The PDK used here is ASAP7 with modified .lib files: the timing, capacitance and power values were changed, while the .lef, .gds and wire RC files are unchanged. All results below are for the modified .lib, and differ from what the original PDK gives.

## src/rtl/input_cond_pkg.sv

```systemverilog
// Shared definitions for the input conditioning stage.
// Contents:
//   rpt_state_e      - per-button auto-repeat FSM state encoding
//   DEF_*            - default timing constants for a 100 MHz board clock
//   max_int()        - helper used to size the repeat counter
package input_cond_pkg;

    typedef enum logic [1:0] {
        IDLE   = 2'd0,
        HOLD   = 2'd1,
        REPEAT = 2'd2
    } rpt_state_e;

    localparam int DEF_NBTN        = 5;
    localparam int DEF_NSW         = 16;
    localparam int DEF_TICK_DIV    = 100000;
    localparam int DEF_STABLE_CNT  = 20;
    localparam int DEF_REPEAT_DLY  = 500;
    localparam int DEF_REPEAT_RATE = 100;

    function automatic int max_int(input int a, input int b);
        return (a > b) ? a : b;
    endfunction

endpackage

```

## src/rtl/input_cond_debounce_cell.sv

```systemverilog
// debounce_cell: debounce counter, level register and edge pulses for one
// already-synchronised channel.
// Ports:
//   clk    - board clock
//   reset  - synchronous, active-high reset
//   tick   - shared debounce tick strobe
//   sync   - synchronised raw input
//   level  - debounced level (registered)
//   rise   - one-cycle pulse, first cycle the level reads 1 after a 0->1 flip
//   fall   - one-cycle pulse, first cycle the level reads 0 after a 1->0 flip
module debounce_cell #(
    parameter int STABLE_CNT = 20
) (
    input  logic clk,
    input  logic reset,
    input  logic tick,
    input  logic sync,
    output logic level,
    output logic rise,
    output logic fall
);

    // Counter saturates at STABLE_CNT-1 before the level flips, so this width
    // can never wrap.
    localparam int CW = $clog2(STABLE_CNT + 1);

    logic [CW-1:0] cnt_r;
    logic [CW-1:0] cnt_next_s;
    logic          level_r;
    logic          rise_r;
    logic          fall_r;
    logic          flip_s;

    // Next-count and flip decision: agreement clears at once, disagreement
    // only advances on a tick, and the final qualifying tick flips the level.
    always_comb begin
        cnt_next_s = cnt_r;
        flip_s     = 1'b0;
        if (sync == level_r) begin
            cnt_next_s = {CW{1'b0}};
        end else if (tick) begin
            if (cnt_r == CW'(STABLE_CNT - 1)) begin
                flip_s     = 1'b1;
                cnt_next_s = {CW{1'b0}};
            end else begin
                cnt_next_s = cnt_r + CW'(1);
            end
        end else begin
            cnt_next_s = cnt_r;
        end
    end

    // Counter, level and edge pulse registers.
    always_ff @(posedge clk) begin
        if (reset) begin
            cnt_r   <= {CW{1'b0}};
            level_r <= 1'b0;
            rise_r  <= 1'b0;
            fall_r  <= 1'b0;
        end else begin
            cnt_r   <= cnt_next_s;
            level_r <= level_r ^ flip_s;
            rise_r  <= flip_s & ~level_r;
            fall_r  <= flip_s & level_r;
        end
    end

    assign level = level_r;
    assign rise  = rise_r;
    assign fall  = fall_r;

endmodule

```

## src/rtl/input_cond.sv

```systemverilog
// input_cond: synchronises and debounces raw push-buttons and slide switches
// on the free-running board clock and produces clean levels plus one-cycle
// press/release/change pulses.
// Optional feature macro: INPUT_COND_REPEAT_EN adds a per-button auto-repeat
// FSM that re-issues btn_press while a button stays held.
// Ports:
//   clk          - board clock
//   reset        - synchronous, active-high reset
//   btn_in       - raw asynchronous buttons   [NBTN]
//   sw_in        - raw asynchronous switches  [NSW]
//   btn_level    - debounced button levels
//   btn_press    - one-cycle pulse on debounced 0->1 (and auto-repeat)
//   btn_release  - one-cycle pulse on debounced 1->0
//   sw_level     - debounced switch levels
//   sw_changed   - one-cycle pulse when any sw_level bit changes
//   tick         - one-cycle debounce tick strobe
module input_cond
    import input_cond_pkg::*;
#(
    parameter int NBTN        = DEF_NBTN,
    parameter int NSW         = DEF_NSW,
    parameter int TICK_DIV    = DEF_TICK_DIV,
    parameter int STABLE_CNT  = DEF_STABLE_CNT,
    parameter int REPEAT_DLY  = DEF_REPEAT_DLY,
    parameter int REPEAT_RATE = DEF_REPEAT_RATE
) (
    input  logic            clk,
    input  logic            reset,
    input  logic [NBTN-1:0] btn_in,
    input  logic [NSW-1:0]  sw_in,
    output logic [NBTN-1:0] btn_level,
    output logic [NBTN-1:0] btn_press,
    output logic [NBTN-1:0] btn_release,
    output logic [NSW-1:0]  sw_level,
    output logic            sw_changed,
    output logic            tick
);

    localparam int PW = $clog2(TICK_DIV);

    logic [NBTN-1:0] btn_meta_r;
    logic [NBTN-1:0] btn_sync_r;
    logic [NSW-1:0]  sw_meta_r;
    logic [NSW-1:0]  sw_sync_r;

    logic [PW-1:0]   presc_r;
    logic [PW-1:0]   presc_next_s;
    logic            tick_r;

    logic [NBTN-1:0] btn_level_s;
    logic [NBTN-1:0] btn_rise_s;
    logic [NBTN-1:0] btn_fall_s;
    logic [NSW-1:0]  sw_level_s;
    logic [NSW-1:0]  sw_rise_s;
    logic [NSW-1:0]  sw_fall_s;

    // Two-stage synchronisers for every raw input bit.
    always_ff @(posedge clk) begin
        if (reset) begin
            btn_meta_r <= {NBTN{1'b0}};
            btn_sync_r <= {NBTN{1'b0}};
            sw_meta_r  <= {NSW{1'b0}};
            sw_sync_r  <= {NSW{1'b0}};
        end else begin
            btn_meta_r <= btn_in;
            btn_sync_r <= btn_meta_r;
            sw_meta_r  <= sw_in;
            sw_sync_r  <= sw_meta_r;
        end
    end

    // Prescaler next value: count 0..TICK_DIV-1 and wrap.
    always_comb begin
        if (presc_r == PW'(TICK_DIV - 1)) begin
            presc_next_s = {PW{1'b0}};
        end else begin
            presc_next_s = presc_r + PW'(1);
        end
    end

    // Prescaler and tick register; tick is pre-decoded from the next count so
    // it is high exactly in the cycle the count holds TICK_DIV-1.
    always_ff @(posedge clk) begin
        if (reset) begin
            presc_r <= {PW{1'b0}};
            tick_r  <= 1'b0;
        end else begin
            presc_r <= presc_next_s;
            tick_r  <= (presc_next_s == PW'(TICK_DIV - 1));
        end
    end

    genvar g;
    generate
        for (g = 0; g < NBTN; g++) begin : g_btn
            debounce_cell #(
                .STABLE_CNT (STABLE_CNT)
            ) u_cell (
                .clk   (clk),
                .reset (reset),
                .tick  (tick_r),
                .sync  (btn_sync_r[g]),
                .level (btn_level_s[g]),
                .rise  (btn_rise_s[g]),
                .fall  (btn_fall_s[g])
            );
        end
        for (g = 0; g < NSW; g++) begin : g_sw
            debounce_cell #(
                .STABLE_CNT (STABLE_CNT)
            ) u_cell (
                .clk   (clk),
                .reset (reset),
                .tick  (tick_r),
                .sync  (sw_sync_r[g]),
                .level (sw_level_s[g]),
                .rise  (sw_rise_s[g]),
                .fall  (sw_fall_s[g])
            );
        end
    endgenerate

`ifdef INPUT_COND_REPEAT_EN
    localparam int RPT_MAX = max_int(REPEAT_DLY, REPEAT_RATE);
    localparam int RW      = $clog2(RPT_MAX + 1);

    rpt_state_e      rpt_state_r [NBTN];
    logic [RW-1:0]   rpt_cnt_r   [NBTN];
    logic [NBTN-1:0] rpt_pulse_r;

    // Per-button auto-repeat FSMs: arm on the debounced press, count ticks
    // down, fire and reload on expiry, and drop back to IDLE once the
    // debounced level reads low.
    always_ff @(posedge clk) begin
        if (reset) begin
            for (int i = 0; i < NBTN; i++) begin
                rpt_state_r[i] <= IDLE;
                rpt_cnt_r[i]   <= {RW{1'b0}};
            end
            rpt_pulse_r <= {NBTN{1'b0}};
        end else begin
            for (int i = 0; i < NBTN; i++) begin
                rpt_pulse_r[i] <= 1'b0;
                case (rpt_state_r[i])
                    IDLE: begin
                        if (btn_rise_s[i]) begin
                            rpt_state_r[i] <= HOLD;
                            rpt_cnt_r[i]   <= RW'(REPEAT_DLY);
                        end else begin
                            rpt_state_r[i] <= IDLE;
                        end
                    end
                    HOLD, REPEAT: begin
                        if (!btn_level_s[i]) begin
                            rpt_state_r[i] <= IDLE;
                        end else if (tick_r) begin
                            if (rpt_cnt_r[i] <= RW'(1)) begin
                                rpt_pulse_r[i] <= 1'b1;
                                rpt_state_r[i] <= REPEAT;
                                rpt_cnt_r[i]   <= RW'(REPEAT_RATE);
                            end else begin
                                rpt_cnt_r[i]   <= rpt_cnt_r[i] - RW'(1);
                            end
                        end else begin
                            rpt_cnt_r[i]   <= rpt_cnt_r[i];
                        end
                    end
                    default: begin
                        rpt_state_r[i] <= IDLE;
                        rpt_cnt_r[i]   <= {RW{1'b0}};
                    end
                endcase
            end
        end
    end

    // Masking with the level drops a repeat that expires on the same tick the
    // debounced level falls, since both registers update on that edge.
    assign btn_press = btn_rise_s | (rpt_pulse_r & btn_level_s);
`else
    assign btn_press = btn_rise_s;
`endif

    assign btn_level   = btn_level_s;
    assign btn_release = btn_fall_s;
    assign sw_level    = sw_level_s;
    assign sw_changed  = |(sw_rise_s | sw_fall_s);
    assign tick        = tick_r;

endmodule

```

## config.mk

```make
export PLATFORM = asap7
export DESIGN_NAME = input_cond
export DESIGN_NICKNAME = d
export VERILOG_FILES = /design/src/rtl/input_cond_pkg.sv /design/src/rtl/input_cond_debounce_cell.sv /design/src/rtl/input_cond.sv
export SDC_FILE = /design/constraint.sdc
export NUM_CORES = 1
export LEC_CHECK = 0
export BC_NLDM_LIB_FILES = /design/modified/asap7sc7p5t_AO_RVT_FF_nldm_211120.lib /design/modified/asap7sc7p5t_INVBUF_RVT_FF_nldm_220122.lib /design/modified/asap7sc7p5t_OA_RVT_FF_nldm_211120.lib /design/modified/asap7sc7p5t_SIMPLE_RVT_FF_nldm_211120.lib /design/modified/asap7sc7p5t_SEQ_RVT_FF_nldm_220123.lib
export BUFFER_PORTS_ARGS = -buffer_cell BUFx4_ASAP7_75t_R
export CAP_MARGIN = 15
export CORE_MARGIN = 1.5
export CORE_UTILIZATION = 49
export CORNER = BC
export CTS_BUF_LIST = BUFx4_ASAP7_75t_R
export DETAILED_ROUTE_END_ITERATION = 10
export PLACE_DENSITY = 0.69
export SETUP_SLACK_MARGIN = 15.0
export SLEW_MARGIN = 10
export SYNTH_ARGS = -nofsm -noshare
export SYNTH_HDL_FRONTEND = slang
export SYNTH_SLANG_ARGS = --single-unit
```

## constraint.sdc

```tcl
# times in ps, capacitances in fF
create_clock -name clk -period 210 [get_ports clk]
set_input_delay 10.5 -clock clk [delete_from_list [all_inputs] [get_ports clk]]
set_output_delay 10.5 -clock clk [all_outputs]
set_load 2 [all_outputs]
```

## asap7_excerpts/config.mk

```make
# Excerpt of asap7/config.mk
# The design's config.mk overrides what is set with ?=.
export DONT_USE_CELLS          = *x1p*_ASAP7* *xp*_ASAP7*
export DONT_USE_CELLS          += SDF* ICG*
export IO_PLACER_H             ?= M4
export IO_PLACER_V             ?= M5
export PLACE_DENSITY ?= 0.60
export MIN_ROUTING_LAYER       ?= M2
export MIN_CLK_ROUTING_LAYER   ?= M4
export MAX_ROUTING_LAYER       ?= M7
```

## asap7_excerpts/tech.lef

```lef
# Excerpt of asap7/lef/asap7_tech_1x_201209.lef
LAYER M1
  TYPE ROUTING ;
  DIRECTION VERTICAL ;
  PITCH 0.036 ;
  WIDTH 0.018 ;
END M1
LAYER M2
  TYPE ROUTING ;
  DIRECTION HORIZONTAL ;
  WIDTH 0.018 ;
  PITCH 0.045 0.036 ;
END M2
LAYER M3
  TYPE ROUTING ;
  DIRECTION VERTICAL ;
  PITCH 0.036 ;
  WIDTH 0.018 ;
END M3
LAYER M4
  TYPE ROUTING ;
  DIRECTION HORIZONTAL ;
  PITCH 0.048 ;
  WIDTH 0.024 ;
END M4
LAYER M5
  TYPE ROUTING ;
  DIRECTION VERTICAL ;
  PITCH 0.048 ;
  WIDTH 0.024 ;
END M5
LAYER M6
  TYPE ROUTING ;
  DIRECTION HORIZONTAL ;
  PITCH 0.064 ;
  WIDTH 0.032 ;
END M6
LAYER M7
  TYPE ROUTING ;
  DIRECTION VERTICAL ;
  PITCH 0.064 ;
  WIDTH 0.032 ;
  TYPE ROUTING ;
  DIRECTION VERTICAL ;
END M7
# Excerpt of asap7/lef/asap7sc7p5t_28_R_1x_220121a.lef
SITE asap7sc7p5t
  CLASS CORE ;
  SIZE 0.054 BY 0.270 ;
END asap7sc7p5t
```

## asap7_excerpts/setRC.tcl

```tcl
# Excerpt of asap7/setRC.tcl
# kohm/um and fF/um, for estimates until the routed wires are extracted.
set_layer_rc -layer M2 -resistance 4.62311E-02 -capacitance 1.84542E-01
set_layer_rc -layer M3 -resistance 3.63251E-02 -capacitance 1.53955E-01
set_layer_rc -layer M4 -resistance 2.03083E-02 -capacitance 1.89434E-01
set_layer_rc -layer M5 -resistance 1.93005E-02 -capacitance 1.71593E-01
set_layer_rc -layer M6 -resistance 1.18619E-02 -capacitance 1.76146E-01
set_layer_rc -layer M7 -resistance 1.25311E-02 -capacitance 1.47030E-01
set_wire_rc -signal -resistance 3.23151E-02 -capacitance 1.73323E-01
set_wire_rc -clock -resistance 5.13971E-02 -capacitance 1.44549E-01
```

## asap7_excerpts/modified/cells.lib

```liberty
/* modified .lib: these are not the original PDK's values */
/* An excerpt, not the whole library; the values are the modified ones that the flow read. It holds,
   for a selection of cell families, the type with the most total area after synthesis of run 1.
   Some cells of the worst setup path after synthesis of run 1 are included. Some of that path's
   arcs have their delay table, with only the index points near the path's slews and loads. Further
   tables are examples, with their first few index points only. All files have the units and
   conditions of the first. Everything else is left out. */
/* /design/modified/asap7sc7p5t_AO_RVT_FF_nldm_211120.lib (modified) */
library (asap7sc7p5t_AO_RVT_FF_nldm_211120) {
  delay_model : table_lookup;
  capacitive_load_unit (1,ff);
  leakage_power_unit : "1pW";
  time_unit : "1ps";
  voltage_unit : "1V";
  input_threshold_pct_fall : 50;
  input_threshold_pct_rise : 50;
  nom_voltage : 0.77;
  output_threshold_pct_fall : 50;
  output_threshold_pct_rise : 50;
  slew_lower_threshold_pct_fall : 10;
  slew_lower_threshold_pct_rise : 10;
  slew_upper_threshold_pct_fall : 90;
  slew_upper_threshold_pct_rise : 90;
  lu_table_template (delay_template_7x7_x1) {
    variable_1 : input_net_transition;
    variable_2 : total_output_net_capacitance;
  }
  cell (AOI21x1_ASAP7_75t_R) {
    area : 0.11664;
    leakage_power () {
      value : 80.7926;
    }
    pin (Y) {
      direction : output;
      function : "(!A1 * !B) + (!A2 * !B)";
      timing () {
        related_pin : "A1";
        timing_sense : negative_unate;
        timing_type : combinational;
        cell_rise (delay_template_7x7_x1) {
          index_1 ("5, 10");
          index_2 ("0.36, 0.72");
          values ( \
            "3.75993, 4.41275", \
            "4.35226, 5.078" \
          );
        }
      }
    }
    pin (A1) {
      direction : input;
      capacitance : 1.28938;
    }
    pin (A2) {
      direction : input;
      capacitance : 1.13336;
    }
    pin (B) {
      direction : input;
      capacitance : 1.29128;
    }
  }
}
/* /design/modified/asap7sc7p5t_INVBUF_RVT_FF_nldm_220122.lib (modified) */
library (asap7sc7p5t_INVBUF_RVT_FF_nldm_211120) {
  lu_table_template (delay_template_7x7_x1) {
    variable_1 : input_net_transition;
    variable_2 : total_output_net_capacitance;
  }
  cell (BUFx2_ASAP7_75t_R) {
    area : 0.0729;
    leakage_power () {
      value : 132.207;
    }
    pin (Y) {
      direction : output;
      function : "A";
    }
    pin (A) {
      direction : input;
      capacitance : 0.421241;
    }
  }
  cell (BUFx6f_ASAP7_75t_R) {
    area : 0.1458;
    pin (Y) {
      direction : output;
      function : "A";
      timing () {
        related_pin : "A";
        timing_sense : positive_unate;
        timing_type : combinational;
        cell_fall (delay_template_7x7_x1) {
          index_1 ("5, 10");
          index_2 ("2.88, 5.76, 11.52");
          values ( \
            "9.79616, 11.1661, 13.4683", \
            "11.2267, 12.5866, 14.9058" \
          );
        }
      }
    }
    pin (A) {
      direction : input;
      capacitance : 0.973207;
    }
  }
  cell (INVx1_ASAP7_75t_R) {
    area : 0.04374;
    leakage_power () {
      value : 47.2935;
    }
    pin (Y) {
      direction : output;
      function : "!A";
      timing () {
        related_pin : "A";
        timing_sense : negative_unate;
        timing_type : combinational;
        cell_rise (delay_template_7x7_x1) {
          index_1 ("5, 10");
          index_2 ("0.72, 1.44, 2.88");
          values ( \
            "3.4492, 4.76071, 7.32886", \
            "4.43076, 5.87751, 8.43409" \
          );
        }
      }
    }
    pin (A) {
      direction : input;
      capacitance : 0.711065;
    }
  }
}
/* /design/modified/asap7sc7p5t_OA_RVT_FF_nldm_211120.lib (modified) */
library (asap7sc7p5t_OA_RVT_FF_nldm_211120) {
  lu_table_template (delay_template_7x7_x1) {
    variable_1 : input_net_transition;
    variable_2 : total_output_net_capacitance;
  }
  cell (OAI21x1_ASAP7_75t_R) {
    area : 0.11664;
    leakage_power () {
      value : 126.373;
    }
    pin (Y) {
      direction : output;
      function : "(!A1 * !A2) + (!B)";
      timing () {
        related_pin : "A1";
        timing_sense : negative_unate;
        timing_type : combinational;
        cell_rise (delay_template_7x7_x1) {
          index_1 ("5, 10, 20");
          index_2 ("0.72, 1.44");
          values ( \
            "6.63297, 8.29983", \
            "7.94268, 9.5834", \
            "10.1285, 12.1578" \
          );
        }
      }
    }
    pin (A1) {
      direction : input;
      capacitance : 1.27639;
    }
    pin (A2) {
      direction : input;
      capacitance : 1.11129;
    }
    pin (B) {
      direction : input;
      capacitance : 1.42026;
    }
  }
}
/* /design/modified/asap7sc7p5t_SIMPLE_RVT_FF_nldm_211120.lib (modified) */
library (asap7sc7p5t_SIMPLE_RVT_FF_nldm_250407) {
  lu_table_template (delay_template_7x7) {
    variable_1 : input_net_transition;
    variable_2 : total_output_net_capacitance;
  }
  power_lut_template (power_template_7x7) {
    variable_1 : input_transition_time;
    variable_2 : total_output_net_capacitance;
  }
  cell (AND2x2_ASAP7_75t_R) {
    area : 0.08748;
    cell_leakage_power : 128.859;
    leakage_power () {
      value : 128.859;
    }
    pin (Y) {
      direction : output;
      function : "(A * B)";
      internal_power () {
        related_pin : "B";
        rise_power (power_template_7x7) {
          index_1 ("5, 10");
          index_2 ("1.44, 2.88");
          values ( \
            "0.918184, 0.948845", \
            "0.9043, 0.931101" \
          );
        }
      }
    }
    pin (A) {
      direction : input;
      capacitance : 0.593803;
    }
    pin (B) {
      direction : input;
      capacitance : 0.605862;
    }
  }
  cell (AND5x1_ASAP7_75t_R) {
    area : 0.11664;
    pin (Y) {
      direction : output;
      function : "(A * B * C * D * E)";
      timing () {
        related_pin : "B";
        timing_sense : positive_unate;
        timing_type : combinational;
        cell_rise (delay_template_7x7) {
          index_1 ("10, 20");
          index_2 ("5.76, 11.52, 23.04");
          values ( \
            "35.6723, 49.3643, 75.5605", \
            "37.3858, 51.0894, 77.3082" \
          );
        }
      }
    }
    pin (A) {
      direction : input;
      capacitance : 0.59407;
    }
    pin (B) {
      direction : input;
      capacitance : 0.547091;
    }
    pin (C) {
      direction : input;
      capacitance : 0.545607;
    }
    pin (D) {
      direction : input;
      capacitance : 0.545269;
    }
    pin (E) {
      direction : input;
      capacitance : 0.588425;
    }
  }
  cell (NAND2x1_ASAP7_75t_R) {
    area : 0.08748;
    cell_leakage_power : 122.678;
    leakage_power () {
      value : 122.678;
    }
    pin (Y) {
      direction : output;
      function : "(!A) + (!B)";
      timing () {
        related_pin : "A";
        timing_sense : negative_unate;
        timing_type : combinational;
        cell_rise (delay_template_7x7) {
          index_1 ("5, 10, 20");
          index_2 ("0.72, 1.44, 2.88");
          values ( \
            "5.66111, 7.12276, 9.96399", \
            "6.85761, 8.32799, 11.1886", \
            "8.97484, 10.7244, 13.6977" \
          );
        }
      }
    }
    pin (A) {
      direction : input;
      capacitance : 1.14372;
    }
    pin (B) {
      direction : input;
      capacitance : 1.14538;
    }
  }
  cell (NOR2x1_ASAP7_75t_R) {
    area : 0.08748;
    cell_leakage_power : 65.1395;
    leakage_power () {
      value : 65.1395;
    }
    pin (Y) {
      direction : output;
      function : "(!A * !B)";
      timing () {
        related_pin : "A";
        timing_sense : negative_unate;
        timing_type : combinational;
        cell_rise (delay_template_7x7) {
          index_1 ("5, 10");
          index_2 ("0.72, 1.44");
          values ( \
            "6.58985, 8.42458", \
            "7.77353, 9.66682" \
          );
        }
      }
    }
    pin (A) {
      direction : input;
      capacitance : 0.81708;
    }
    pin (B) {
      direction : input;
      capacitance : 0.828143;
    }
  }
  cell (OR3x1_ASAP7_75t_R) {
    area : 0.08748;
    cell_leakage_power : 127.412;
    leakage_power () {
      value : 127.412;
    }
    pin (Y) {
      direction : output;
      function : "(A) + (B) + (C)";
    }
    pin (A) {
      direction : input;
      capacitance : 0.503345;
    }
    pin (B) {
      direction : input;
      capacitance : 0.472154;
    }
    pin (C) {
      direction : input;
      capacitance : 0.497626;
    }
  }
  cell (OR4x1_ASAP7_75t_R) {
    area : 0.10206;
    pin (Y) {
      direction : output;
      function : "(A) + (B) + (C) + (D)";
      timing () {
        related_pin : "D";
        timing_sense : positive_unate;
        timing_type : combinational;
        cell_fall (delay_template_7x7) {
          index_1 ("5, 10");
          index_2 ("1.44, 2.88, 5.76");
          values ( \
            "24.3854, 28.4334, 35.2477", \
            "25.0673, 29.111, 35.9247" \
          );
        }
      }
    }
    pin (A) {
      direction : input;
      capacitance : 0.505836;
    }
    pin (B) {
      direction : input;
      capacitance : 0.472507;
    }
    pin (C) {
      direction : input;
      capacitance : 0.471497;
    }
    pin (D) {
      direction : input;
      capacitance : 0.485441;
    }
  }
  cell (XNOR2x1_ASAP7_75t_R) {
    area : 0.17496;
    pin (Y) {
      direction : output;
      function : "(A * B) + (!A * !B)";
      timing () {
        related_pin : "B";
        timing_sense : non_unate;
        timing_type : combinational;
        cell_rise (delay_template_7x7) {
          index_1 ("5, 10, 20, 40");
          index_2 ("0.72, 1.44");
          values ( \
            "6.06654, 7.63824", \
            "7.04497, 8.60706", \
            "8.49099, 10.3145", \
            "10.6492, 12.8334" \
          );
        }
      }
    }
    pin (A) {
      direction : input;
      capacitance : 1.56353;
    }
    pin (B) {
      direction : input;
      capacitance : 1.58029;
    }
  }
  cell (XOR2x2_ASAP7_75t_R) {
    area : 0.16038;
    cell_leakage_power : 227.117;
    leakage_power () {
      value : 227.117;
    }
    pin (Y) {
      direction : output;
      function : "(A * !B) + (!A * B)";
      internal_power () {
        related_pin : "B";
        rise_power (power_template_7x7) {
          index_1 ("5, 10, 20");
          index_2 ("1.44, 2.88, 5.76");
          values ( \
            "1.43084, 1.44579, 1.47044", \
            "1.41729, 1.43526, 1.45477", \
            "1.40962, 1.42647, 1.44833" \
          );
        }
      }
    }
    pin (A) {
      direction : input;
      capacitance : 0.926118;
    }
    pin (B) {
      direction : input;
      capacitance : 1.00602;
    }
  }
}
/* /design/modified/asap7sc7p5t_SEQ_RVT_FF_nldm_220123.lib (modified) */
library (asap7sc7p5t_SEQ_RVT_FF_nldm_220123) {
  lu_table_template (delay_template_7x7) {
    variable_1 : input_net_transition;
    variable_2 : total_output_net_capacitance;
  }
  power_lut_template (passive_power_template_7x1) {
    variable_1 : input_transition_time;
  }
  cell (DFFHQNx1_ASAP7_75t_R) {
    area : 0.2916;
    leakage_power () {
      value : 244.131;
    }
    pin (QN) {
      direction : output;
      function : "IQN";
      timing () {
        related_pin : "CLK";
        timing_sense : non_unate;
        timing_type : rising_edge;
        cell_fall (delay_template_7x7) {
          index_1 ("5, 10");
          index_2 ("1.44, 2.88, 5.76, 11.52");
          values ( \
            "37.2206, 43.2281, 52.4425, 67.8112", \
            "38.8098, 44.8188, 54.0322, 69.3856" \
          );
        }
      }
    }
    pin (CLK) {
      direction : input;
      capacitance : 0.417608;
      internal_power () {
        when : "(!D * !QN)";
        fall_power (passive_power_template_7x1) {
          index_1 ("5, 10");
          values ( \
            "0.642345, 0.63716" \
          );
        }
      }
    }
    pin (D) {
      direction : input;
      capacitance : 0.49708;
    }
    ff (IQN,IQNN) {
      clocked_on : "CLK";
      next_state : "!D";
    }
  }
}
```

The following results are with the modified .lib, not the original.
The excerpt's cells in the synthesized netlist of run 1 --
Instances and area:
- DFFHQNx1 | number 228, total area 66.485 µm²
- AND2x2 | number 92, total area 8.048 µm²
- XOR2x2 | number 45, total area 7.217 µm²
- BUFx2 | number 76, total area 5.540 µm²
- INVx1 | number 126, total area 5.511 µm²
- OAI21x1 | number 35, total area 4.082 µm²
- AOI21x1 | number 33, total area 3.849 µm²
- OR3x1 | number 44, total area 3.849 µm²
- NAND2x1 | number 25, total area 2.187 µm²
- NOR2x1 | number 24, total area 2.100 µm²
- BUFx6f | number 5, total area 0.729 µm²
- AND5x1 | number 6, total area 0.700 µm²
- XNOR2x1 | number 3, total area 0.525 µm²
- OR4x1 | number 4, total area 0.408 µm²
- other types (14) | number 264, total area 27.629 µm²
- total | number 1010, total area 138.860 µm²

Worst setup path after synthesis of run 1, arc by arc --
OpenSTA, ideal clock, no wires.
Launch: path kind register -> register, launch clock arrival 0.0 ps
Arcs:
- DFFHQNx1 | pins CLK to QN, edge in and out rise to fall, slew at the input 0.0 ps, load capacitance 3.70 fF, cell delay 44.3 ps
- OR5x1 | pins B to Y, edge in and out fall to fall, slew at the input 29.7 ps, load capacitance 1.66 fF, cell delay 31.5 ps
- OR3x1 | pins A to Y, edge in and out fall to fall, slew at the input 14.3 ps, load capacitance 0.97 fF, cell delay 18.4 ps
- BUFx6f | pins A to Y, edge in and out fall to fall, slew at the input 8.5 ps, load capacitance 4.98 fF, cell delay 11.8 ps
- OR4x1 | pins D to Y, edge in and out fall to fall, slew at the input 6.4 ps, load capacitance 1.58 fF, cell delay 25.0 ps
- XNOR2x1 | pins B to Y, edge in and out fall to rise, slew at the input 12.6 ps, load capacitance 1.15 fF, cell delay 8.4 ps
- AND5x1 | pins B to Y, edge in and out rise to rise, slew at the input 11.1 ps, load capacitance 0.50 fF, cell delay 23.3 ps
End of the path: arrival 162.6 ps, required time 194.0 ps, slack 31.4 ps

The following results are with the modified .lib, not the original.
==> results.sh, run 1 <==
export IMPL_status="completed"
export IMPL_drive_gt1_share_pct=38.6
export IMPL_start_util_pct=50.2
export IMPL_drt_first_pass_iters=2
export IMPL_via_per_inst=6.41
export IMPL_grt_usage_pct=6.18
export IMPL_final_area_um2=156
export IMPL_r2r_slack_ps=28
export IMPL_avgSynthCellArea_um2=0.137
export IMPL_drv_slew=0
export IMPL_min_to="sw_meta_r[14]"
export IMPL_ys_ff_latch=228
export IMPL_cts_buffer_depth=3
export IMPL_drc=0
export IMPL_setup_viol=0
export IMPL_timing_rr_end="g_sw[8].u_cell.level"
export IMPL_synth_xor_area_share_pct=8.12
export IMPL_synth_fa_ha_area_share_pct=0
export IMPL_p_sw_share_pct=16.9
export IMPL_synthesis_area_um2=139
export IMPL_core_area_um2=277
export IMPL_p_leak_nw=152
export IMPL_multi_input_area_um2=60.6
export IMPL_die_area_um2=393
export IMPL_nFillCells=1387
export IMPL_grt_max_degree=34
export IMPL_worstMarginPinSlew_ps=75.0
export IMPL_p_switching_mw=0.523
export IMPL_whs_ps=7.73
export IMPL_portBuffers=55
export IMPL_slew_headroom_pct=76.6
export IMPL_regToRegStartpoint="tick"
export IMPL_p_seq_share_pct=47.6
export IMPL_crit_slowest_cell="DFFHQNx1"
export IMPL_ant_nets=0
export IMPL_num_antenna_cells=0
export IMPL_rsz0062_at_grt="false"
export IMPL_critical_path_max_stage_delay_ps=37
export IMPL_skew_ps=3.71
export IMPL_numCtsBuffers=44
export IMPL_layout_area_seq_um2=66.5
export IMPL_min_period_ps=183
export IMPL_yosys_area_share_simple_pct=24.1
export IMPL_fmax_ghz=5.46
export IMPL_num_rows=61
export IMPL_synth_comb_area_leader="simple AND/OR/NAND/NOR gates"
export IMPL_grt_remaining_overflow=0
export IMPL_syn_num_nets=1033
export IMPL_wl_mm=1.94
export IMPL_wl_per_cell_um=1.53
export IMPL_postCtsSetupBuffers=0
export IMPL_ys_seq_area_share_pct=47.9
export IMPL_nets=1149
export IMPL_fin_setup_tns_ps=0
export IMPL_synth_cell_types=28
export IMPL_cts_root_buffer="BUFx4"
export IMPL_synthCells=1010
export IMPL_worstPathArrival_ps=173
export IMPL_power_density_nw_per_um2=19800
export IMPL_maxCapViolCount=0
export IMPL_grt_pass1_wl_mm=3.32
export IMPL_p_int_mw=2.57
export IMPL_yosys_warnings=1
export IMPL_gp_congestion=0.528
export IMPL_worst_r2r_path_depth=6
export IMPL_ir_drop_v=0.00607
export IMPL_die_w_um=19.8
export IMPL_ioPinCount=56
export IMPL_fp_dieH_um=19.8
export IMPL_worstSetupPathType="flop to primary output"
export IMPL_cpMostUsedCell="AND4x1"
export IMPL_vias=8153
export IMPL_hp_class="primary input to flop"
export IMPL_grt_pass1_vias=7815
export IMPL_crit_family="simple AND/OR/NAND/NOR gates"
export IMPL_clock_latency_ps=53
export IMPL_cts_sinks=228
export IMPL_cts_tree="built"
export IMPL_clk_pin_slew_ps=9
export IMPL_area_growth_syn_to_layout_pct=12.5
export IMPL_hold_viol=0
export IMPL_cp_end_kind="primary output"
export IMPL_p_comb_share_pct=4.5
export IMPL_cp_start_kind="flop"
export IMPL_hpwl_mm=1.33
export IMPL_first_iter_violations=147
export IMPL_cts_max_level=2
export IMPL_critPathRequiredTime_ps=200
export IMPL_p_clk_share_pct=47.9
export IMPL_path_cells="AND4x1, AND5x2, AND4x1, INVx1, BUFx4f"
export IMPL_place_area_um2=143
export IMPL_synth_compound_area_share_pct=11.3
export IMPL_period_share_pct=87.2
export IMPL_worstHoldStart="sw_in[14]"
export IMPL_critPathMaxFanout=1
export IMPL_cp_buffers_inverters=2
export IMPL_hold_depth=6
## metal layers
| metal | track usage (%) | up-vias | wire, um |
|---|---|---|---|
| M1 | - | 3526 | - |
| M2 | 13.7 | 4323 | 812 |
| M3 | 12.5 | 210 | 933 |
| M4 | 1.92 | 94 | 114 |
| M5 | 2.05 | 0 | 82 |
| M6 | 0 | 0 | 0 |
| M7 | 0 | - | 0 |
## through the flow
step                      worst slack [ps]  total power [mW]  cells  util, %
after floorplan                       31.4              1.58   1010        -
after global placement                29.1              1.61   1115     51.7
after detailed placement              27.0              1.61   1115     51.7
after global routing                  19.1              3.18   1271     56.5
final                                 26.8              3.09   1271     56.5
after CTS                             15.7              3.12   1271     56.4
## worst max-delay path by stage
stage                              start          to  cells after the start
global placement              presc_r[2]        tick                      5
detailed placement            presc_r[2]        tick                      5
global route         g_sw[5].u_cell.rise  sw_changed                      5
CTS                  g_sw[5].u_cell.rise  sw_changed                      5
floorplan                     presc_r[1]        tick                      6
finish              g_sw[11].u_cell.fall  sw_changed                      5
## power by group through the flow
| stage | Combinational, mW | Clock (mW) | Sequential [mW] |
|---|---|---|---|
| 2_1_floorplan | 0.0698 | 0 | 1.51 |
| 3_3_place_gp | 0.0960 | 0 | 1.51 |
| 3_5_place_dp | 0.0961 | 0 | 1.51 |
| 4_1_cts | 0.140 | 1.50 | 1.47 |
| 5_1_grt | 0.147 | 1.56 | 1.47 |
| 6_report | 0.140 | 1.48 | 1.47 |
## flip-flops by register name, summed over array words and instances (netlist names), 16 cells and up
signal	flops
g_btn.u_cell.cnt_r	25
g_sw.u_cell.rise	16
presc_r	17
g_sw.u_cell.level	16
g_sw.u_cell.cnt_r	80
sw_sync_r	16
g_sw.u_cell.fall	16
sw_meta_r	16
## worst min-delay path, stage by stage
cell    delay (ps)
BUFx2            9
BUFx2            9
BUFx4           14
BUFx2           10
AND2x2          10
BUFx2           10
## logic make-up (layout without fill, tap and decap cells)
logic type	count (synthesis)	count (layout)
AND/OR/NAND/NOR	369	369
XOR/XNOR	70	70
flip-flops	228	228
buffers and inverters	209	348
AO/OA/AOI/OAI	134	134
## repair_timing
item	4_1_cts	5_1_grt
gates resized for setup	0	2
hold buffers	87	0
setup endpoints to repair	0	1
hold endpoints to repair	43	0
## cell usage in the layout (no fill, tap or decap), types with 5 or more instances in the layout
cell	instances
AND2x2	92
AND3x1	91
AND4x1	50
AND5x1	5
AO21x1	10
AO22x1	9
AOI21x1	33
BUFx2	87
BUFx3	5
BUFx4	118
BUFx6f	6
DFFHQNx1	227
INVx1	130
NAND2x1	25
NOR2x1	24
OA211x2	22
OA21x2	13
OAI21x1	35
OAI22x1	12
OR2x2	23
OR3x1	44
XNOR2x2	22
XOR2x2	45
## final cells by class
type / instances / share of cell area (%)
clock inverter: 5 / 0.140
sequential: 228 / 42.6
multi-input combinational: 573 / 38.8
timing repair buffer: 153 / 8.50
inverter: 126 / 3.54
tap: 122 / 2.28
clock buffer: 64 / 4.18
## synth_stat cells (all sizes together)
| master | instances | share of area (%) |
|---|---|---|
| AO22 | 9 | 0.85 |
| AND5 | 6 | 0.50 |
| AO21 | 10 | 0.63 |
| NOR2 | 24 | 1.5 |
| AOI21 | 33 | 2.8 |
| NOR3 | 1 | 0.12 |
| BUF | 83 | 4.6 |
| OA211 | 22 | 1.8 |
| XNOR2 | 25 | 2.9 |
| DFFHQN | 228 | 48 |
| OR2 | 23 | 1.4 |
| XOR2 | 45 | 5.2 |
| INV | 126 | 4.0 |
| AND2 | 92 | 5.8 |
| OA21 | 13 | 0.96 |
| AND3 | 91 | 5.7 |
| AND4 | 53 | 3.9 |
| OAI21 | 35 | 2.9 |
| OR3 | 48 | 3.1 |
| OR4 | 4 | 0.29 |
| OAI22 | 12 | 1.3 |
| NAND2 | 25 | 1.6 |
| OR5 | 2 | 0.17 |
No activity file was read; power rests on OpenSTA's default activity.
==> inputs of run 2 (changes only) <==
--- a/config.mk
+++ b/config.mk
@@ -5,6 +5,7 @@
 export SDC_FILE = /design/constraint.sdc
 export NUM_CORES = 1
 export LEC_CHECK = 0
+export ABC_AREA = 1
 export BC_NLDM_LIB_FILES = /design/modified/asap7sc7p5t_AO_RVT_FF_nldm_211120.lib /design/modified/asap7sc7p5t_INVBUF_RVT_FF_nldm_220122.lib /design/modified/asap7sc7p5t_OA_RVT_FF_nldm_211120.lib /design/modified/asap7sc7p5t_SIMPLE_RVT_FF_nldm_211120.lib /design/modified/asap7sc7p5t_SEQ_RVT_FF_nldm_220123.lib
 export BUFFER_PORTS_ARGS = -buffer_cell BUFx4_ASAP7_75t_R
 export CAP_MARGIN = 15
@@ -14,6 +15,7 @@
 export CTS_BUF_LIST = BUFx4_ASAP7_75t_R
 export DETAILED_ROUTE_END_ITERATION = 10
 export PLACE_DENSITY = 0.69
+export RECOVER_POWER = 100
 export SETUP_SLACK_MARGIN = 15.0
 export SLEW_MARGIN = 10
 export SYNTH_ARGS = -nofsm -noshare
The following results are with the modified .lib, not the original.
==> run 2 against run 1 <==
  * Synthesized area is 2.6% higher
  * Largest power group unchanged
  * Core utilization is 0.21 points lower
  * Critical path type is now flop to flop
  * Sequential share of layout area is 1.1 points lower
  * Routed wire length is 8.3% higher
  * Critical endpoint is now tick
==> results.sh, run 2 <==
export IMPL_status="completed"
export IMPL_grt_pass1_vias=8388
export IMPL_grt_max_degree=33
export IMPL_critPathRequiredTime_ps=254
export IMPL_top_layer_used="M5"
export IMPL_rsz0062_at_grt="false"
export IMPL_fp_dieH_um=20.1
export IMPL_maxCapViolCount=0
export IMPL_postCtsSetupBuffers=0
export IMPL_wl_mm=2.11
export IMPL_num_rows=62
export IMPL_cts_max_level=2
export IMPL_ys_top_cells_by_count="228 x DFFHQNx1, 209 x INVx1, 138 x AND3x1"
export IMPL_worstSetupPathType="flop to flop"
export IMPL_cp_start_kind="flop"
export IMPL_syn_num_nets=1136
export IMPL_async_reset_ff_share_pct=0
export IMPL_worst_r2r_path_depth=10
export IMPL_drv_slew=0
export IMPL_setup_viol=0
export IMPL_layout_area_seq_um2=66.5
export IMPL_hpwl_mm=1.46
export IMPL_layout_commonest_cell="DFFHQNx1"
export IMPL_portBuffers=55
export IMPL_power_density_nw_per_um2=19400
export IMPL_cts_root_buffer="BUFx4"
export IMPL_vias=8549
export IMPL_synthCells=1113
export IMPL_synth_top_area_share_pct=46.7
export IMPL_r2r_slack_ps=24
export IMPL_drc=0
export IMPL_worstPathArrival_ps=230
export IMPL_p_leak_nw=150
export IMPL_via_per_inst=6.09
export IMPL_hold_depth=5
export IMPL_start_util_pct=50.0
export IMPL_synthesis_area_um2=142
export IMPL_drive_gt1_share_pct=28.1
export IMPL_synth_area_leaders="DFFHQNx1 47%, AND3x1 8.5%, INVx1 6.4%"
export IMPL_reg_top3="g_sw.u_cell.cnt_r (80), g_btn.u_cell.cnt_r (25), presc_r (17)"
export IMPL_die_area_um2=402
export IMPL_cts_buffer_depth=3
export IMPL_yosysTopAreaCell="DFFHQNx1"
export IMPL_gp_congestion=0.539
export IMPL_grt_pass1_wl_mm=3.59
export IMPL_clk_pin_slew_ps=9
export IMPL_core_area_um2=285
export IMPL_grt_usage_pct=6.42
export IMPL_slew_headroom_pct=74.5
export IMPL_period_share_pct=88.7
export IMPL_ys_ff_latch=228
export IMPL_ioPinCount=56
export IMPL_layout_common_cells="228 x DFFHQNx1, 216 x INVx1, 139 x AND3x1"
export IMPL_cts_sinks=228
export IMPL_grt_remaining_overflow=0
export IMPL_wl_m4_um=133
export IMPL_multi_input_area_um2=61.3
export IMPL_area_growth_syn_to_layout_pct=12.5
export IMPL_nets=1277
export IMPL_first_iter_violations=95
export IMPL_skew_ps=3.45
export IMPL_yosys_warnings=1
export IMPL_clock_latency_ps=54
export IMPL_regToRegStartpoint="presc_r[0]"
export IMPL_yosysMostFrequentCell="DFFHQNx1"
export IMPL_nFillCells=1440
export IMPL_numCtsBuffers=45
export IMPL_drt_first_pass_iters=3
export IMPL_ir_drop_v=0.00640
export IMPL_largest_reg_flops=80
export IMPL_worstHoldStart="reset"
export IMPL_hold_viol=0
export IMPL_worstMarginPinSlew_ps=81.5
export IMPL_synth_cell_types=32
export IMPL_drt_m2_wl_um=897
export IMPL_num_antenna_cells=0
export IMPL_avgSynthCellArea_um2=0.128
export IMPL_wl_m3_mm=1.00
export IMPL_hp_class="primary input to flop"
export IMPL_dp_cells=1244
export IMPL_timing_rr_end="tick"
export IMPL_ant_nets=0
export IMPL_final_cells=1403
export IMPL_critPathMaxFanout=8
export IMPL_ys_seq_area_share_pct=46.7
export IMPL_wl_per_cell_um=1.50
export IMPL_cts_tree="built"
export IMPL_synth_top_flop_cell="DFFHQNx1"
export IMPL_cp_end_kind="flop"
export IMPL_die_w_um=20.1
export IMPL_fin_setup_tns_ps=0
export IMPL_largest_register="g_sw.u_cell.cnt_r"
export IMPL_min_to="g_sw[8].u_cell.cnt_r[4]"
export IMPL_min_period_ps=186
export IMPL_fmax_ghz=5.37
==> run 2: cell types whose count changed after synthesis, sizes merged, moves of 19 or more <==
| cell | change |
|---|---|
| INV | +84 |
| NAND2 | +77 |
| NOR2 | +91 |
| AND2 | -65 |
| AND3 | +49 |
| XOR2 | -19 |
| BUF | -26 |
| OA21 | +23 |
| OR3 | -45 |
| AO21 | +26 |
| OAI21 | -32 |
| AND4 | -19 |
==> run 2: routing by layer <==
metal,vias to the layer above,track usage (%)
M5,0,1.72
M4,86,1.97
M3,245,12.9
M7,-,0
M6,0,0
M2,4472,14.7
M1,3746,-
==> run 2: final cells by class <==
cell class,count,share of cell area (%)
Timing Repair Buffer,151,7.98
Multi-Input combinational cell,618,38.2
Inverter,210,5.75
Sequential cell,228,41.5
Clock buffer,63,4.01
Clock inverter,9,0.264
Tap cell,124,2.26
==> run 2: kinds of logic (layout without fill, tap and decap cells) <==
family	Yosys count	after routing	synth area share [%]
xor+xnor	42	42	4.75
simple gates	470	470	30.9
buf+inv	267	433	9.70
flops	228	228	46.7
compound gates	106	106	7.94
==> run 2: repair_timing <==
item,CTS,global route
resized for setup,0,0
hold buffers,87,0
endpoints found under the hold margin,56,0
==> run 2: how the worst max path moves through the flow <==
stage / slack, ps / from / to
2_1_floorplan: 49 / presc_r[0] / tick
3_3_place_gp: 44 / presc_r[0] / tick
3_5_place_dp: 41 / presc_r[0] / tick
4_1_cts: 37 / tick / tick
5_1_grt: 19 / presc_r[0] / tick
6_report: 24 / presc_r[0] / tick
==> run 2: per-stage QoR <==
stage | power [mW] | utilization (%) | hold WS [ps] | setup slack [ps] | instance area, um2
after floorplan | 1.58 | - | 10.5 | 48.7 | 142
after detailed placement | 1.61 | 52.0 | 25.0 | 41.2 | 148
after global routing | 3.19 | 56.3 | 4.06 | 18.8 | 160
final | 3.10 | 56.3 | 4.95 | 23.8 | 160
after global placement | 1.61 | 52.0 | 24.9 | 43.7 | 148
after CTS | 3.13 | 56.6 | 2.84 | 36.7 | 161
==> run 2: power breakdown <==
group | internal [mW] | leakage, nW | switching [mW] | total (mW)
logic | 0.0950 | 81.8 | 0.0506 | 0.146
clock network | 1.00 | 7.55 | 0.485 | 1.49
registers | 1.46 | 60.7 | 0.00909 | 1.47
total | 2.56 | 150 | 0.545 | 3.10
==> run 2: critical path, cell delays in order, from the launching register on <==
cell and delay [ps]:
DFFHQNx1 46, NOR2x1 42, NAND2x2 21, NOR2x1 18, NAND2x1 11, INVx1 5, AOI21x1 6, NAND2x1 6
NOR2x1 9, NAND2x1 6, NOR2x2 6
==> inputs of run 3 (changes only) <==
--- a/config.mk
+++ b/config.mk
@@ -16,8 +16,12 @@
 export DETAILED_ROUTE_END_ITERATION = 10
 export PLACE_DENSITY = 0.69
 export RECOVER_POWER = 100
+export REMOVE_ABC_BUFFERS = 1
 export SETUP_SLACK_MARGIN = 15.0
+export SKIP_CTS_REPAIR_TIMING = 1
 export SLEW_MARGIN = 10
 export SYNTH_ARGS = -nofsm -noshare
 export SYNTH_HDL_FRONTEND = slang
+export SYNTH_HIERARCHICAL = 1
+export SYNTH_MINIMUM_KEEP_SIZE = 0
 export SYNTH_SLANG_ARGS = --single-unit
The following results are with the modified .lib, not the original.
==> run 3 against run 2 <==
  * Combinational power rose by 14%
  * Flip-flop and latch count unchanged
  * Power is 4.9% higher
  * Routed wire length is 16% higher
  * Worst hold slack better by 1.0 ps
  * Die area increased by 15%
  * Non-clock buffer count up 2
  * Fmax is 3.2% lower
==> results.sh, run 3 <==
export IMPL_status="completed"
export IMPL_synthCells=1240
export IMPL_synth_xor_area_share_pct=4.30
export IMPL_vias=9773
export IMPL_drt_first_pass_iters=3
export IMPL_grt_pass1_wl_mm=4.02
export IMPL_min_to="sw_meta_r[15]"
export IMPL_final_cells=1599
export IMPL_worst_r2r_path_depth=9
export IMPL_nets=1452
export IMPL_die_w_um=21.5
export IMPL_avgSynthCellArea_um2=0.135
export IMPL_layout_common_cells="246 x INVx1, 228 x DFFHQNx1, 154 x NOR2x1"
export IMPL_nFillCells=1757
export IMPL_gp_congestion=0.547
export IMPL_clk_pin_slew_ps=10
export IMPL_dp_cells=1429
export IMPL_ys_seq_area_share_pct=39.7
export IMPL_cp_end_kind="flop"
export IMPL_synth_area_leaders="DFFHQNx1 40%, NOR2x1 6.8%, INVx1 6.1%"
export IMPL_r2r_slack_ps=18
export IMPL_power_density_nw_per_um2=17300
export IMPL_dpl_worst_slack_ps=39.5
export IMPL_portBuffers=55
export IMPL_slew_headroom_pct=78.9
export IMPL_cts_tree="built"
export IMPL_numCtsBuffers=47
export IMPL_cts_max_level=2
export IMPL_reg_top3="g_sw.u_cell/cnt_r (80), g_btn.u_cell/cnt_r (25), presc_r (17)"
export IMPL_worstPathArrival_ps=242
export IMPL_grt_max_degree=28
export IMPL_num_antenna_cells=0
export IMPL_maxCapViolCount=0
export IMPL_grt_pass1_vias=9124
export IMPL_layout_area_seq_um2=66.5
export IMPL_drv_slew=0
export IMPL_cts_root_buffer="BUFx4"
export IMPL_start_util_pct=49.4
export IMPL_wl_per_cell_um=1.53
export IMPL_yosysTopAreaCell="DFFHQNx1"
export IMPL_num_rows=68
export IMPL_hold_viol=0
export IMPL_ir_drop_v=0.00348
export IMPL_drc=0
export IMPL_hp_class="primary input to flop"
export IMPL_synth_cell_types=33
export IMPL_cp_start_kind="flop"
export IMPL_ioPinCount=56
export IMPL_cts_buffer_depth=3
export IMPL_first_iter_violations=146
export IMPL_largest_reg_flops=80
export IMPL_hpwl_mm=1.73
export IMPL_place_area_um2=177
export IMPL_async_reset_ff_share_pct=0
export IMPL_synth_fa_ha_area_share_pct=0
export IMPL_synthesis_area_um2=168
export IMPL_critPathRequiredTime_ps=260
export IMPL_fp_dieH_um=21.5
export IMPL_hold_depth=6
export IMPL_yosysMostFrequentCell="INVx1"
export IMPL_worstSetupPathType="flop to flop"
export IMPL_synth_top_flop_cell="DFFHQNx1"
export IMPL_worstMarginPinSlew_ps=67.6
export IMPL_timing_rr_end="tick"
export IMPL_setup_viol=0
export IMPL_yosys_area_share_simple_pct=36.4
export IMPL_finalWorstSetupSlack_ps=17.6
export IMPL_grt_remaining_overflow=0
export IMPL_via_per_inst=6.11
export IMPL_final_area_um2=189
export IMPL_rsz0062_at_grt="true"
export IMPL_period_share_pct=91.6
export IMPL_skew_ps=3.92
export IMPL_clock_latency_ps=55
export IMPL_critPathMaxFanout=7
export IMPL_synth_top_area_share_pct=39.7
export IMPL_yosys_warnings=53
export IMPL_synth_compound_area_share_pct=12.1
export IMPL_min_period_ps=192
export IMPL_wl_mm=2.45
export IMPL_p_leak_nw=171
export IMPL_ant_nets=0
export IMPL_multi_input_area_um2=86.1
export IMPL_regToRegStartpoint="presc_r[0]"
export IMPL_grt_usage_pct=6.37
export IMPL_area_growth_syn_to_layout_pct=12.5
export IMPL_core_area_um2=339
export IMPL_ys_ff_latch=228
export IMPL_synth_comb_area_leader="simple AND/OR/NAND/NOR gates"
export IMPL_die_area_um2=462
export IMPL_cts_sinks=228
export IMPL_worstHoldStart="sw_in[15]"
export IMPL_largest_register="g_sw.u_cell/cnt_r"
export IMPL_layout_commonest_cell="INVx1"
export IMPL_ys_top_cells_by_count="235 x INVx1, 228 x DFFHQNx1, 131 x NOR2x1"
export IMPL_fmax_ghz=5.20
export IMPL_drive_gt1_share_pct=29.4
[run 3: power breakdown]
part | switching [mW] | internal (mW) | leakage [nW] | total (mW)
combinational | 0.0672 | 0.0996 | 102 | 0.167
sequential | 0.00608 | 1.46 | 60.7 | 1.47
clock | 0.520 | 1.10 | 8.38 | 1.62
total | 0.593 | 2.66 | 171 | 3.26
[run 3: worst max-delay path by stage]
| stage | startpoint | end | cells past startpoint |
|---|---|---|---|
| 3_3_place_gp | presc_r[0] | tick | 8 |
| 4_1_cts | g_sw[5].u_cell/rise | sw_changed | 5 |
| 5_1_grt | presc_r[0] | tick | 9 |
| 3_5_place_dp | presc_r[1] | tick | 8 |
| 2_1_floorplan | tick | g_btn[0].u_cell/cnt_r[3] | 6 |
| 6_report | presc_r[0] | tick | 9 |
[run 3: logic make-up after synthesis]
logic type             Yosys count
XOR/XNOR                        43
buffers and inverters          269
AO/OA/AOI/OAI                  146
flip-flops                     228
AND/OR/NAND/NOR                554
[run 3: layer usage]
metal  track usage (%)  routed length (um)  share of wire (%)  vias up
M7                   0                   0                  0        -
M6                   0                   0                  0        0
M5                1.83                  84                3.4        0
M4                2.28                 158                6.5       95
M3                12.2                1140                 47      250
M2                14.9                1060                 43     5196
M1                   -                   -                  -     4232
[run 3: stage by stage]
stage                     power [mW]  util [%]  setup TNS (ps)  hold slack [ps]
after global placement          1.63      52.3               0             24.9
after CTS                       3.24      54.5               0            -36.5
after detailed placement        1.63      52.3               0             25.0
final                           3.26      55.6               0             5.97
after floorplan                 1.59         -            -592             3.31
after global routing            3.35      55.6               0            0.712
[run 3: critical path: stages, from the launching register on]
cell and delay, ps:
DFFHQNx1 45, NOR2x1 33, NAND2x1 26, NOR2x1 25, NAND3x2 16, NAND2x2 5, NAND2x1 10, NOR2x2 9
NAND3x1 11, NOR2x2 6
[run 3: cell type report]
cell class | count | share of cell area [%]
multi-input combinational | 743 | 45.6
clock inverter | 14 | 0.348
tap | 136 | 2.10
timing repair buffer | 153 | 6.81
inverter | 256 | 6.10
clock buffer | 69 | 3.74
sequential | 228 | 35.3
